File: src/rtl/timer_pkg.sv
// -----------------------------------------------------------------------------
// timer_pkg
// Shared definitions for the 64-bit timer APB read side: bus/counter widths,
// TDR register offsets and the read-controller state encoding.
// -----------------------------------------------------------------------------
package timer_pkg;

    localparam int unsigned DATA_W = 32;
    localparam int unsigned CNT_W  = 64;
    localparam int unsigned WAIT_W = 4;     // holds WAIT_CYCLES 0..15

    localparam logic [11:0] TDR0_OFS = 12'h004;
    localparam logic [11:0] TDR1_OFS = 12'h008;

    typedef enum logic [1:0] {
        IDLE  = 2'd0,
        SETUP = 2'd1,
        WAIT  = 2'd2,
        DONE  = 2'd3
    } state_e;

endpackage

File: src/rtl/timer_snap_reg.sv
// -----------------------------------------------------------------------------
// timer_snap_reg
// Holds the upper counter half captured by a TDR0 read until TDR1 consumes it.
// Ports:
//   clk, rst        clock, async active-high reset
//   i_load          capture i_load_data and mark the snapshot valid
//   i_load_data     upper counter half to hold
//   i_consume       TDR1 read used the snapshot
//   i_invalidate    counter reloaded by a write, snapshot is stale
//   o_snap_hi       held upper half
//   o_snap_valid    snapshot is held and not yet consumed
// -----------------------------------------------------------------------------
module timer_snap_reg
    import timer_pkg::*;
(
    input  logic              clk,
    input  logic              rst,
    input  logic              i_load,
    input  logic [DATA_W-1:0] i_load_data,
    input  logic              i_consume,
    input  logic              i_invalidate,
    output logic [DATA_W-1:0] o_snap_hi,
    output logic              o_snap_valid
);

    logic [DATA_W-1:0] r_snap_hi;
    logic              r_snap_valid;

    // A new load always replaces an older snapshot; no stacking.
    always_ff @(posedge clk or posedge rst) begin
        if (rst) begin
            r_snap_hi    <= '0;
            r_snap_valid <= 1'b0;
        end else if (i_load) begin
            r_snap_hi    <= i_load_data;
            r_snap_valid <= 1'b1;
        end else if (i_consume || i_invalidate) begin
            r_snap_valid <= 1'b0;
        end
    end

    assign o_snap_hi    = r_snap_hi;
    assign o_snap_valid = r_snap_valid;

endmodule

File: src/rtl/timer_rd_ctrl.sv
// -----------------------------------------------------------------------------
// timer_rd_ctrl
// APB read side of the 64-bit timer. TDR0 returns cnt[31:0] and snapshots the
// upper half; the following TDR1 read returns that snapshot so the pair of
// reads is coherent. Completes every timer APB access (pready/pslverr).
// Ports:
//   sys_clk, sys_rst    clock, async active-high reset
//   psel/penable/pwrite/paddr   APB request
//   cnt                 live 64-bit counter value
//   prdata              read data, nonzero only on a completing read
//   pready              one-cycle transfer completion
//   pslverr             error response, only alongside pready
//   snap_valid          upper-half snapshot held, awaiting TDR1 read
// -----------------------------------------------------------------------------
module timer_rd_ctrl
    import timer_pkg::*;
#(
    parameter int unsigned        ADDR_W      = 12,
    parameter logic [ADDR_W-1:0]  TDR0_ADDR   = ADDR_W'(TDR0_OFS),
    parameter logic [ADDR_W-1:0]  TDR1_ADDR   = ADDR_W'(TDR1_OFS),
    parameter int unsigned        WAIT_CYCLES = 0
)(
    input  logic              sys_clk,
    input  logic              sys_rst,
    input  logic              psel,
    input  logic              penable,
    input  logic              pwrite,
    input  logic [ADDR_W-1:0] paddr,
    input  logic [CNT_W-1:0]  cnt,
    output logic [DATA_W-1:0] prdata,
    output logic              pready,
    output logic              pslverr,
    output logic              snap_valid
);

    state_e             r_state;
    state_e             w_next;
    logic [WAIT_W-1:0]  r_wait_cnt;
    logic [DATA_W-1:0]  r_rd_q;
    logic               r_err_q;
    logic [DATA_W-1:0]  r_prdata;
    logic               r_pready;
    logic               r_pslverr;

    logic               w_capture;
    logic               w_hit0;
    logic               w_hit1;
    logic [DATA_W-1:0]  w_rd_data;
    logic               w_err;
    logic               w_load;
    logic               w_consume;
    logic               w_invalidate;
    logic [DATA_W-1:0]  w_snap_hi;
    logic               w_snap_valid;
    logic               w_to_done;

    assign w_hit0    = (paddr == TDR0_ADDR);
    assign w_hit1    = (paddr == TDR1_ADDR);
    // Decode/capture only on a live SETUP edge; an aborted SETUP changes nothing.
    assign w_capture = (r_state == SETUP) && psel;

    // Address decode and read-data selection for the capture edge.
    always_comb begin
        w_rd_data    = '0;
        w_err        = 1'b0;
        w_load       = 1'b0;
        w_consume    = 1'b0;
        w_invalidate = 1'b0;
        if (w_capture) begin
            if (pwrite) begin
                w_err        = !(w_hit0 || w_hit1);
                w_invalidate = w_hit0 || w_hit1;
            end else if (w_hit0) begin
                w_rd_data = cnt[DATA_W-1:0];
                w_load    = 1'b1;
            end else if (w_hit1) begin
                w_rd_data = w_snap_valid ? w_snap_hi : cnt[CNT_W-1:DATA_W];
                w_consume = w_snap_valid;
            end else begin
                w_err = 1'b1;
            end
        end
    end

    // State register.
    always_ff @(posedge sys_clk or posedge sys_rst) begin
        if (sys_rst) begin
            r_state <= IDLE;
        end else begin
            r_state <= w_next;
        end
    end

    // Next-state logic; dropping psel mid-transfer aborts back to IDLE.
    always_comb begin
        w_next = r_state;
        case (r_state)
            IDLE:    if (psel && !penable) w_next = SETUP;
            SETUP:   w_next = (WAIT_CYCLES != 0) ? WAIT : DONE;
            WAIT:    if (r_wait_cnt == WAIT_W'(WAIT_CYCLES)) w_next = DONE;
            DONE:    w_next = IDLE;
            default: w_next = IDLE;
        endcase
        if ((r_state != IDLE) && !psel) begin
            w_next = IDLE;
        end
    end

    assign w_to_done = (w_next == DONE);

    // Wait counter, captured read data and registered APB response.
    always_ff @(posedge sys_clk or posedge sys_rst) begin
        if (sys_rst) begin
            r_wait_cnt <= '0;
            r_rd_q     <= '0;
            r_err_q    <= 1'b0;
            r_prdata   <= '0;
            r_pready   <= 1'b0;
            r_pslverr  <= 1'b0;
        end else begin
            if (w_next == WAIT) begin
                r_wait_cnt <= (r_state == WAIT) ? r_wait_cnt + WAIT_W'(1) : WAIT_W'(1);
            end else begin
                r_wait_cnt <= '0;
            end
            if (w_capture) begin
                r_rd_q  <= w_rd_data;
                r_err_q <= w_err;
            end
            // With no wait states DONE is entered on the capture edge itself.
            r_pready  <= w_to_done;
            r_pslverr <= w_to_done && (w_capture ? w_err : r_err_q);
            r_prdata  <= (w_to_done && !pwrite) ? (w_capture ? w_rd_data : r_rd_q) : '0;
        end
    end

    timer_snap_reg u_snap (
        .clk          (sys_clk),
        .rst          (sys_rst),
        .i_load       (w_load),
        .i_load_data  (cnt[CNT_W-1:DATA_W]),
        .i_consume    (w_consume),
        .i_invalidate (w_invalidate),
        .o_snap_hi    (w_snap_hi),
        .o_snap_valid (w_snap_valid)
    );

    assign prdata     = r_prdata;
    assign pready     = r_pready;
    assign pslverr    = r_pslverr;
    assign snap_valid = w_snap_valid;

endmodule
File: config.mk
export PLATFORM = asap7
export DESIGN_NAME = timer_rd_ctrl
export DESIGN_NICKNAME = d
export VERILOG_FILES = /design/src/rtl/timer_pkg.sv /design/src/rtl/timer_snap_reg.sv /design/src/rtl/timer_rd_ctrl.sv
export SDC_FILE = /design/constraint.sdc
export NUM_CORES = 1
export LEC_CHECK = 0
export BUFFER_PORTS_ARGS = -buffer_cell BUFx2_ASAP7_75t_R
export CORE_ASPECT_RATIO = 0.6
export CORE_MARGIN = 1.5
export CORE_UTILIZATION = 50
export CORNER = TC
export DETAILED_ROUTE_END_ITERATION = 6
export HOLD_SLACK_MARGIN = 15.0
export MAX_ROUTING_LAYER = M5
export PLACE_DENSITY = 0.73
export SETUP_SLACK_MARGIN = 10.0
export SYNTH_ARGS = -nofsm -noshare
export SYNTH_HDL_FRONTEND = slang
export SYNTH_HIERARCHICAL = 1
export SYNTH_MINIMUM_KEEP_SIZE = 0
export SYNTH_SLANG_ARGS = --single-unit
File: constraint.sdc
# times in ps, capacitances in fF
create_clock -name sys_clk -period 710 [get_ports sys_clk]
set_input_delay 71 -clock sys_clk [delete_from_list [all_inputs] [get_ports sys_clk]]
set_output_delay 71 -clock sys_clk [all_outputs]
set_load 3 [all_outputs]
==> results.sh, run 1 <==
export IMPL_status="completed"
export IMPL_yosys_area_top_type="DFFASRHQNx1"
export IMPL_postCtsSetupBuffers=0
export IMPL_syn2layout_area_growth_pct=16.45
export IMPL_drv_cap=0
export IMPL_r2r_end="r_rd_q[11]$_DFF_PP0_"
export IMPL_synth_area_um2=82.71
export IMPL_row_count=36
export IMPL_seqCellArea_um2=40.18
export IMPL_diodes=0
export IMPL_fin_crit_sh=0.6114
export IMPL_clk_pin_slew_ps=30
export IMPL_postRouteAntennaNets=0
export IMPL_end_kind="flop"
export IMPL_yosys_top_cells_area="DFFASRHQNx1, OA31x2, AND4x1, OA21x2, AND2x2"
export IMPL_worstSetupEndpoint="r_rd_q[11]$_DFF_PP0_"
export IMPL_firstDrtPassIters=4
export IMPL_die_w_um=19.60
export IMPL_max_slew_margin=0.2576
export IMPL_crit_arrival_ps=495
export IMPL_synthAdderAreaFrac=0
export IMPL_core_um2=161.1
export IMPL_via_per_inst=6.885
export IMPL_ys_warnings_count=33
export IMPL_ys_ff_latch=106
export IMPL_peakVddDrop_v=0.001128
export IMPL_maxClockFrequency_mhz=2304
export IMPL_wirelength_mm=1.692
export IMPL_crit_fanout=35
export IMPL_synth_async_reset_ratio=1.000
export IMPL_r2r_slack_ps=276
export IMPL_cts_resized=0
export IMPL_power_mw=0.2441
export IMPL_ios=116
export IMPL_crit_type="reg -> reg"
export IMPL_vias=5687
export IMPL_clockBufferDepth=2
export IMPL_multi_input_area_um2=35.44
export IMPL_cp_data_required_time_ps=771
export IMPL_dieArea_um2=254.1
export IMPL_drc=0
export IMPL_final_cells=826
export IMPL_r2r_start="u_snap/o_snap_valid$_DFFE_PP0P_"
export IMPL_start_util=0.5133
export IMPL_cts_buffers=9
export IMPL_synth_distinct_cells=30
export IMPL_fin_setup_tns_ps=0
export IMPL_portBuffers=115
export IMPL_dpl_hpwl_mm=1.178
export IMPL_drv_slew=0
export IMPL_avgSynthCellArea_um2=0.1498
export IMPL_grt_pass1_wl_mm=2.685
export IMPL_place_congestion=0.6062
export IMPL_clk_latency_ps=67
export IMPL_setup_viol=0
export IMPL_overflow=0
export IMPL_startpoint_type="flop"
export IMPL_p_per_area_nw_per_um2=2534
export IMPL_hp_class="in -> async"
export IMPL_yosysSeqAreaShare=0.4858
export IMPL_cts_root_buf="BUFx4"
export IMPL_tritoncts="done"
export IMPL_synth_main_ff_cell="DFFASRHQNx1"
export IMPL_synth_commonest_cells="DFFASRHQNx1, INVx1, AND4x1, AND2x2, OA21x2"
export IMPL_clock_skew_ps=4.965
export IMPL_synth_simple_gate_area_frac=0.2545
export IMPL_grt_usage=0.1065
export IMPL_cts_sinks=106
export IMPL_worst_slew_pin_slew_ps=237.6
export IMPL_die_h_um=12.96
export IMPL_nFillCells=856
export IMPL_rsz0062_at_grt="false"
export IMPL_drt_initial_drc_count=102
export IMPL_yosys_cell_count_top_type="DFFASRHQNx1"
export IMPL_crit_start="u_snap/o_snap_valid$_DFFE_PP0P_"
export IMPL_dp_cells=809
export IMPL_h_tree_depth=3
export IMPL_hold_violations=0
export IMPL_synth_top_area_share=0.4858
export IMPL_grt_pass1_vias=5494
export IMPL_min_period_ps=434.1
export IMPL_grt_max_degree=67
export IMPL_synth_compound_area_frac=0.1682
export IMPL_synthXorXnorAreaFrac=0.005817
export IMPL_ff2ff_path_depth=5
export IMPL_cellLeakagePower_nw=76.82
export IMPL_fin_nets=830
export IMPL_synthCells=552
export IMPL_wl_per_cell_um=2.048
export IMPL_synth_comb_area_leader="simple AND/OR/NAND/NOR gates"
export IMPL_drive_gt1_frac=0.3568
-- report_power, final --
group          internal [mW]  switching (mW)
registers              0.115         0.00101
logic                 0.0103          0.0213
clock network         0.0385          0.0579
-- timing repair --
| item | 4_1_cts | 5_1_grt |
|---|---|---|
| setup endpoints to repair | 0 | 0 |
| endpoints found under the hold margin | 7 | 0 |
| hold buffers | 1 | 0 |
-- layout make-up --
| cell class | count | area share |
|---|---|---|
| multi-input combinational | 328 | 0.3680 |
| inverter | 78 | 0.03573 |
| tap | 72 | 0.02180 |
| clock inverter | 3 | 0.002725 |
| sequential | 106 | 0.4172 |
| timing repair buffer | 120 | 0.09143 |
| tie | 106 | 0.04814 |
| clock buffer | 13 | 0.01499 |
-- worst max-delay path, cell delays in order, from the launching register on --
cell and delay, ps:
DFFASRHQNx1 66, INVx1 100, INVx1 150, AO21x1 52
AND4x1 23, OR3x1 31
-- metrics by stage --
stage / hold slack, ps / instance area [µm²] / util / setup WS [ps]
2_1_floorplan: 64.67 / 87.26 / - / 368.0
3_3_place_gp: 66.97 / 94.54 / 0.5867 / 283.1
3_5_place_dp: 68.97 / 94.54 / 0.5867 / 276.7
4_1_cts: 19.51 / 96.32 / 0.5977 / 272.0
5_1_grt: 17.77 / 96.32 / 0.5977 / 242.1
6_report: 21.12 / 96.32 / 0.5977 / 275.9
-- worst min path at each step --
stage / startpoint / endpoint / slack [ps]
5_1_grt: cnt[48] / u_snap/o_snap_hi[16]$_DFFE_PP0P_ / 18
6_report: sys_rst / r_rd_q[16]$_DFF_PP0_ / 21
2_1_floorplan: u_snap/o_snap_valid$_DFFE_PP0P_ / u_snap/o_snap_valid$_DFFE_PP0P_ / 65
3_5_place_dp: u_snap/o_snap_hi[17]$_DFFE_PP0P_ / u_snap/o_snap_hi[17]$_DFFE_PP0P_ / 69
3_3_place_gp: u_snap/o_snap_valid$_DFFE_PP0P_ / u_snap/o_snap_valid$_DFFE_PP0P_ / 67
4_1_cts: sys_rst / r_rd_q[16]$_DFF_PP0_ / 20
-- cell usage in the layout, fill, tap and decap left out, drive strengths merged --
| master | netlist | routed |
|---|---|---|
| XOR2 | 2 | 2 |
| AND3 | 6 | 6 |
| DFFASRHQN | 106 | 106 |
| AOI21 | 1 | 1 |
| NOR2 | 34 | 34 |
| AND2 | 41 | 41 |
| XNOR2 | 1 | 1 |
| OR4 | 3 | 3 |
| OR3 | 34 | 34 |
| OR2 | 1 | 1 |
| BUF | 38 | 133 |
| NAND2 | 34 | 34 |
| AND4 | 65 | 65 |
| OA31 | 32 | 32 |
| OAI21 | 1 | 1 |
| INV | 78 | 81 |
| TIEHI | 2 | 106 |
| AND5 | 1 | 1 |
| AO21 | 33 | 33 |
| OA21 | 36 | 36 |
| OA211 | 1 | 1 |
| NOR3 | 2 | 2 |
-- logic make-up after synthesis --
kind of cell / Yosys count
xor+xnor: 3
simple gates: 221
flops: 106
buf+inv: 116
other cells: 2
compound gates: 104
-- flip-flops by register name, summed over array words and instances (netlist names) --
name / flops
r_state: 2
r_err_q: 1
u_snap/o_snap_valid: 1
r_rd_q: 32
prdata: 32
pready: 1
pslverr: 1
u_snap/o_snap_hi: 32
r_wait_cnt: 4
-- per-layer routing --
| layer | GRT usage | wire length, µm | up-vias |
|---|---|---|---|
| M7 | - | 0 | - |
| M6 | - | 0 | 0 |
| M5 | 0.02598 | 87 | 0 |
| M4 | 0.02583 | 169 | 81 |
| M3 | 0.1630 | 776 | 367 |
| M2 | 0.1853 | 658 | 3093 |
| M1 | - | - | 2146 |
Note: power is estimated with default switching activity, not from simulation.
==> inputs of run 2 (changes only) <==
--- a/config.mk
+++ b/config.mk
@@ -5,6 +5,7 @@
 export SDC_FILE = /design/constraint.sdc
 export NUM_CORES = 1
 export LEC_CHECK = 0
+export ABC_AREA = 1
 export BUFFER_PORTS_ARGS = -buffer_cell BUFx2_ASAP7_75t_R
 export CORE_ASPECT_RATIO = 0.6
 export CORE_MARGIN = 1.5
@@ -13,7 +14,7 @@
 export DETAILED_ROUTE_END_ITERATION = 6
 export HOLD_SLACK_MARGIN = 15.0
 export MAX_ROUTING_LAYER = M5
-export PLACE_DENSITY = 0.73
+export PLACE_DENSITY = 0.75
 export SETUP_SLACK_MARGIN = 10.0
 export SYNTH_ARGS = -nofsm -noshare
 export SYNTH_HDL_FRONTEND = slang
==> constraint.sdc (replaced) <==
# times in ps, capacitances in fF
create_clock -name sys_clk -period 390 [get_ports sys_clk]
set_input_delay 39 -clock sys_clk [delete_from_list [all_inputs] [get_ports sys_clk]]
set_output_delay 39 -clock sys_clk [all_outputs]
set_load 3 [all_outputs]
==> results.sh, run 2 <==
export IMPL_min_to="u_snap/o_snap_hi[23]$_DFFE_PP0P_"
export IMPL_clk_latency_ps=69
export IMPL_ys_ff_latch=106
export IMPL_worst_slew_pin_slew_ps=213.0
export IMPL_yosysSeqAreaShare=0.4651
export IMPL_rsz0062_at_grt="false"
export IMPL_grt_usage=0.1119
export IMPL_wl_per_cell_um=1.786
export IMPL_diodes=0
export IMPL_synthCells=590
export IMPL_start_util=0.5100
export IMPL_drive_gt1_frac=0.3879
export IMPL_power_switching_mw=0.2114
export IMPL_maxClockFrequency_mhz=3129
export IMPL_layout_commonest_cell="BUFx2"
export IMPL_fin_setup_tns_ps=0
export IMPL_fin_crit_sh=0.8195
export IMPL_ios=116
export IMPL_grt_max_degree=66
export IMPL_core_um2=169.4
export IMPL_status="completed"
export IMPL_hp_class="in -> reg"
export IMPL_p_sw_frac=0.3944
export IMPL_r2r_start="r_state[1]$_DFF_PP0_"
export IMPL_firstDrtPassIters=4
export IMPL_row_count=37
export IMPL_synth_commonest_cells="DFFASRHQNx1, INVx1, AND2x2, AOI21x1, NAND2x1"
export IMPL_place_congestion=0.5814
export IMPL_syn2layout_area_growth_pct=28.12
export IMPL_drv_slew=0
export IMPL_cts_buffers=9
export IMPL_r2r_slack_ps=75
export IMPL_setup_viol=0
export IMPL_fin_nets=1017
export IMPL_comb_power_share=0.264
export IMPL_drt_initial_drc_count=130
export IMPL_cts_root_buf="BUFx4"
export IMPL_h_tree_depth=3
export IMPL_yosys_cell_count_top_type="DFFASRHQNx1"
export IMPL_r2r_end="u_snap/o_snap_hi[7]$_DFFE_PP0P_"
export IMPL_synth_distinct_cells=28
export IMPL_synth_main_ff_cell="DFFASRHQNx1"
export IMPL_grt_pass1_vias=6167
export IMPL_ff2ff_path_depth=8
export IMPL_via_per_inst=6.163
export IMPL_p_per_area_nw_per_um2=4844
export IMPL_vias=6255
export IMPL_postRouteAntennaNets=0
export IMPL_hold_violations=0
export IMPL_pwr_share_seq=0.418
export IMPL_cts_sinks=106
export IMPL_ys_warnings_count=33
export IMPL_min_period_ps=319.6
export IMPL_intPower_mw=0.3246
export IMPL_postCtsSetupBuffers=0
export IMPL_clock_skew_ps=6.280
export IMPL_cp_data_required_time_ps=351
export IMPL_portBuffers=115
export IMPL_hold_depth=5
export IMPL_overflow=0
export IMPL_final_cell_mix="BUFx2, DFFASRHQNx1, TIEHIx1"
export IMPL_yosys_area_top_type="DFFASRHQNx1"
export IMPL_synth_async_reset_ratio=1.000
export IMPL_drc=0
export IMPL_crit_type="reg -> out"
export IMPL_clk_pin_slew_ps=36
export IMPL_holdCritStartpoint="cnt[55]"
export IMPL_avgSynthCellArea_um2=0.1464
export IMPL_dieArea_um2=263.2
export IMPL_max_slew_margin=0.3344
export IMPL_utilization=0.6534
export IMPL_wirelength_mm=1.813
export IMPL_tritoncts="done"
export IMPL_clockBufferDepth=2
export IMPL_synth_top_area_share=0.4651
export IMPL_cellLeakagePower_nw=85.16
export IMPL_yosys_top_cells_area="DFFASRHQNx1, AOI21x1, AND2x2, NAND2x1, NAND3x1"
export IMPL_dpl_hpwl_mm=1.228
export IMPL_peakVddDrop_v=0.001992
export IMPL_crit_fanout=19
export IMPL_end_kind="output port"
export IMPL_die_w_um=19.97
export IMPL_p_clk_frac=0.318
export IMPL_hold_buffers=134
export IMPL_startpoint_type="flop"
export IMPL_power_mw=0.5361
export IMPL_crit_arrival_ps=281
export IMPL_die_h_um=13.18
export IMPL_grt_pass1_wl_mm=3.010
export IMPL_synth_area_um2=86.39
export IMPL_hold_slack_ps=17.06
export IMPL_drv_cap=0
export IMPL_cts_resized=0
-- run 2: changes by cell type after synthesis, moves of 8 or more --
cell     change
NOR2x1       +8
AND4x1      -53
BUFx2        -8
AND4x2      -12
AND2x2      +27
NAND3x1     +32
NAND2x1     +35
OA31x2      -32
OAI21x1     +34
OR3x1       -33
AOI21x1     +66
OA21x2      -36
-- run 2: logic make-up (layout without fill, tap and decap cells) --
group                     count (synthesis)  count (layout)  synth area share
AOI/OAI and AO/OA                       136             136            0.1737
xor gates and xnor gates                  2               2          0.003713
DFF                                     106             106            0.4651
and+or+nand+nor                         227             227            0.2672
other                                     2             106          0.001013
buffers and inverters                   117             364           0.08928
-- run 2: worst max path at each step --
stage,startpoint,to,slack [ps],cells past startpoint
5_1_grt,u_snap/o_snap_valid$_DFFE_PP0P_,snap_valid,59,3
3_3_place_gp,r_state[1]$_DFF_PP0_,r_rd_q[18]$_DFF_PP0_,93,6
4_1_cts,u_snap/o_snap_valid$_DFFE_PP0P_,snap_valid,69,3
3_5_place_dp,r_state[1]$_DFF_PP0_,r_rd_q[18]$_DFF_PP0_,86,6
6_report,u_snap/o_snap_valid$_DFFE_PP0P_,snap_valid,70,3
2_1_floorplan,r_state[1]$_DFF_PP0_,u_snap/o_snap_hi[0]$_DFFE_PP0P_,73,10
-- run 2: final cells by class --
type                       count  area, µm²
clock buffer                  10     0.9914
clock inverter                 6     0.8311
fill                         892      58.71
inverter                      83      3.718
multi-input combinational    365      38.40
sequential                   106      40.18
tap                           74      2.158
tie                          106      4.636
timing repair buffer         265      19.76
-- run 2: power groups by stage --
stage               clock (mW)  combinational (mW)  sequential [mW]
finish                   0.170               0.142            0.224
global route             0.181               0.149            0.225
CTS                      0.173               0.141            0.224
detailed placement           0               0.118            0.232
global placement             0               0.116            0.232
floorplan                    0              0.0959            0.231
-- run 2: routing by layer --
metal	global-route usage	up-vias	share of wire	routed length (µm)
M7	-	-	0	0
M6	-	0	0	0
M5	0.02519	0	0.041	75
M4	0.02443	78	0.098	177
M3	0.1689	390	0.48	864
M2	0.2017	3366	0.38	696
M1	-	2421	-	-
-- run 2: stage by stage --
| step | std cells | worst slack [ps] | area (µm²) |
|---|---|---|---|
| floorplan | 694 | 72.56 | 90.94 |
| global placement | 863 | 93.07 | 98.94 |
| detailed placement | 863 | 86.18 | 98.94 |
| CTS | 1013 | 68.54 | 110.5 |
| global route | 1015 | 58.87 | 110.7 |
| finish | 1015 | 70.41 | 110.7 |
-- run 2: worst max-delay path, cell delays in order (launching register included) --
cell and delay (ps):
DFFASRHQNx1 60, INVx1 61, BUFx3 54, BUFx2 34
==> inputs of run 3 (changes only) <==
==> constraint.sdc (replaced) <==
# times in ps, capacitances in fF
create_clock -name sys_clk -period 260 [get_ports sys_clk]
set_input_delay 26 -clock sys_clk [delete_from_list [all_inputs] [get_ports sys_clk]]
set_output_delay 26 -clock sys_clk [all_outputs]
set_load 3 [all_outputs]
==> results.sh, run 3 (synthesis gave the netlist of run 2 again) <==
export IMPL_final_cells=1074
export IMPL_clk_latency_ps=67
export IMPL_dieArea_um2=263.2
export IMPL_final_cell_mix="BUFx2, DFFASRHQNx1, TIEHIx1"
export IMPL_maxClockFrequency_mhz=3950
export IMPL_start_util=0.5100
export IMPL_grt_usage=0.1183
export IMPL_tritoncts="done"
export IMPL_diodes=0
export IMPL_max_slew_margin=0.6621
export IMPL_crit_fanout=7
export IMPL_drt_initial_drc_count=154
export IMPL_power_mw=0.8610
export IMPL_drv_slew=0
export IMPL_p_per_area_nw_per_um2=7354
export IMPL_clock_skew_ps=5.185
export IMPL_syn2layout_area_growth_pct=35.53
export IMPL_fin_ws_ps=6.852
export IMPL_crit_arrival_ps=313
export IMPL_h_tree_depth=3
export IMPL_drive_gt1_frac=0.4290
export IMPL_place_ws_ps=2.314
export IMPL_clk_pin_slew_ps=33
export IMPL_firstDrtPassIters=4
export IMPL_cts_root_buf="BUFx4"
export IMPL_fin_nets=1077
export IMPL_drv_cap=0
export IMPL_grt_pass1_wl_mm=3.167
export IMPL_place_congestion=0.5971
export IMPL_die_h_um=13.18
export IMPL_overflow=0
export IMPL_crit_type="reg -> reg"
export IMPL_hold_violations=0
export IMPL_cp_data_required_time_ps=320
export IMPL_die_w_um=19.97
export IMPL_core_um2=169.4
export IMPL_postRouteAntennaNets=0
export IMPL_clockBufferDepth=2
export IMPL_worst_slew_pin_slew_ps=108.1
export IMPL_grt_pass1_vias=6572
export IMPL_placed_area_um2=101.6
export IMPL_status="completed"
export IMPL_holdCritStartpoint="cnt[20]"
export IMPL_dpl_hpwl_mm=1.319
export IMPL_hp_class="in -> reg"
export IMPL_cellLeakagePower_nw=97.51
export IMPL_vias=6546
export IMPL_min_period_ps=253.1
export IMPL_setup_viol=0
export IMPL_wl_per_cell_um=1.814
export IMPL_layout_commonest_cell="BUFx2"
export IMPL_peakVddDrop_v=0.002670
export IMPL_r2r_start="r_state[0]$_DFF_PP0_"
export IMPL_stdcell_area_um2=117.1
export IMPL_hold_slack_ps=16.92
export IMPL_drc=0
export IMPL_fin_crit_sh=0.9736
export IMPL_startpoint_type="flop"
export IMPL_via_per_inst=6.095
export IMPL_rsz0062_at_grt="true"
export IMPL_ios=116
export IMPL_cts_buffers=9
export IMPL_wirelength_mm=1.948
export IMPL_fin_setup_tns_ps=0
export IMPL_portBuffers=115
export IMPL_dp_cells=883
export IMPL_utilization=0.6912
export IMPL_grt_max_degree=40
export IMPL_row_count=37
export IMPL_crit_start="r_state[0]$_DFF_PP0_"
export IMPL_end_kind="flop"
export IMPL_cts_sinks=106
run 3: cell count changes in the layout (fill, tap and decap cells not counted), moves of 2 or more:
cell / before / now
BUFx4f: 0 / 3
BUFx10: 0 / 2
NAND2x2: 8 / 11
BUFx12f: 0 / 5
NAND2x1: 66 / 63
BUFx6f: 4 / 14
BUFx3: 10 / 17
BUFx2: 252 / 286
run 3: per-layer routing:
metal  wire length (µm)  part of all wire  GRT usage  vias to the layer above
M7                    0                 0          -                        -
M6                    0                 0          -                        0
M5                   78             0.040    0.02565                        0
M4                  178             0.091    0.02443                       80
M3                  993              0.51     0.1931                      360
M2                  697              0.36     0.1982                     3566
M1                    -                 -          -                     2540
run 3: where the power goes:
part	switching, mW	internal [mW]	leakage [nW]
combinational	0.152	0.127	78.6
sequential	0.00678	0.327	17.1
clock	0.159	0.0896	1.81
run 3: cell type report:
| cell class | count | area (µm²) |
|---|---|---|
| clock buffers | 11 | 1.196 |
| clock inverters | 4 | 0.3208 |
| fillers | 814 | 52.31 |
| inverters | 83 | 3.776 |
| multi-input cells | 365 | 38.64 |
| flip-flops and latches | 106 | 40.18 |
| well taps | 74 | 2.158 |
| tie cells | 106 | 4.636 |
| repair buffers | 325 | 26.17 |
run 3: timing repair:
item,CTS,global route
setup endpoints to repair,57,74
gates cloned,0,4
setup buffers,1,1
endpoints found under the hold margin,206,0
pin swaps,1,5
gates resized for setup,5,21
hold buffers,170,0
run 3: worst paths after layout:
kind                                                          to  slack (ps)  cells after the start
max in group asynchronous        u_snap/o_snap_hi[8]$_DFFE_PP0P_         178                      6
worst min-delay path                        r_rd_q[20]$_DFF_PP0_          17                      5
worst max register to register               prdata[5]$_DFF_PP0_           7                      7
worst max-delay path                         prdata[5]$_DFF_PP0_           7                      7
worst min register to register  u_snap/o_snap_hi[11]$_DFFE_PP0P_          55                      1
min in group asynchronous                   prdata[16]$_DFF_PP0_          31                      6
run 3: critical path, cell delays in order (launching register included):
cell and delay [ps]:
DFFASRHQNx1 75, INVx3 18, BUFx6f 21, NOR2x2 11, AO22x1 37, NAND3x2 38, BUFx4f 36, AOI21x1 11
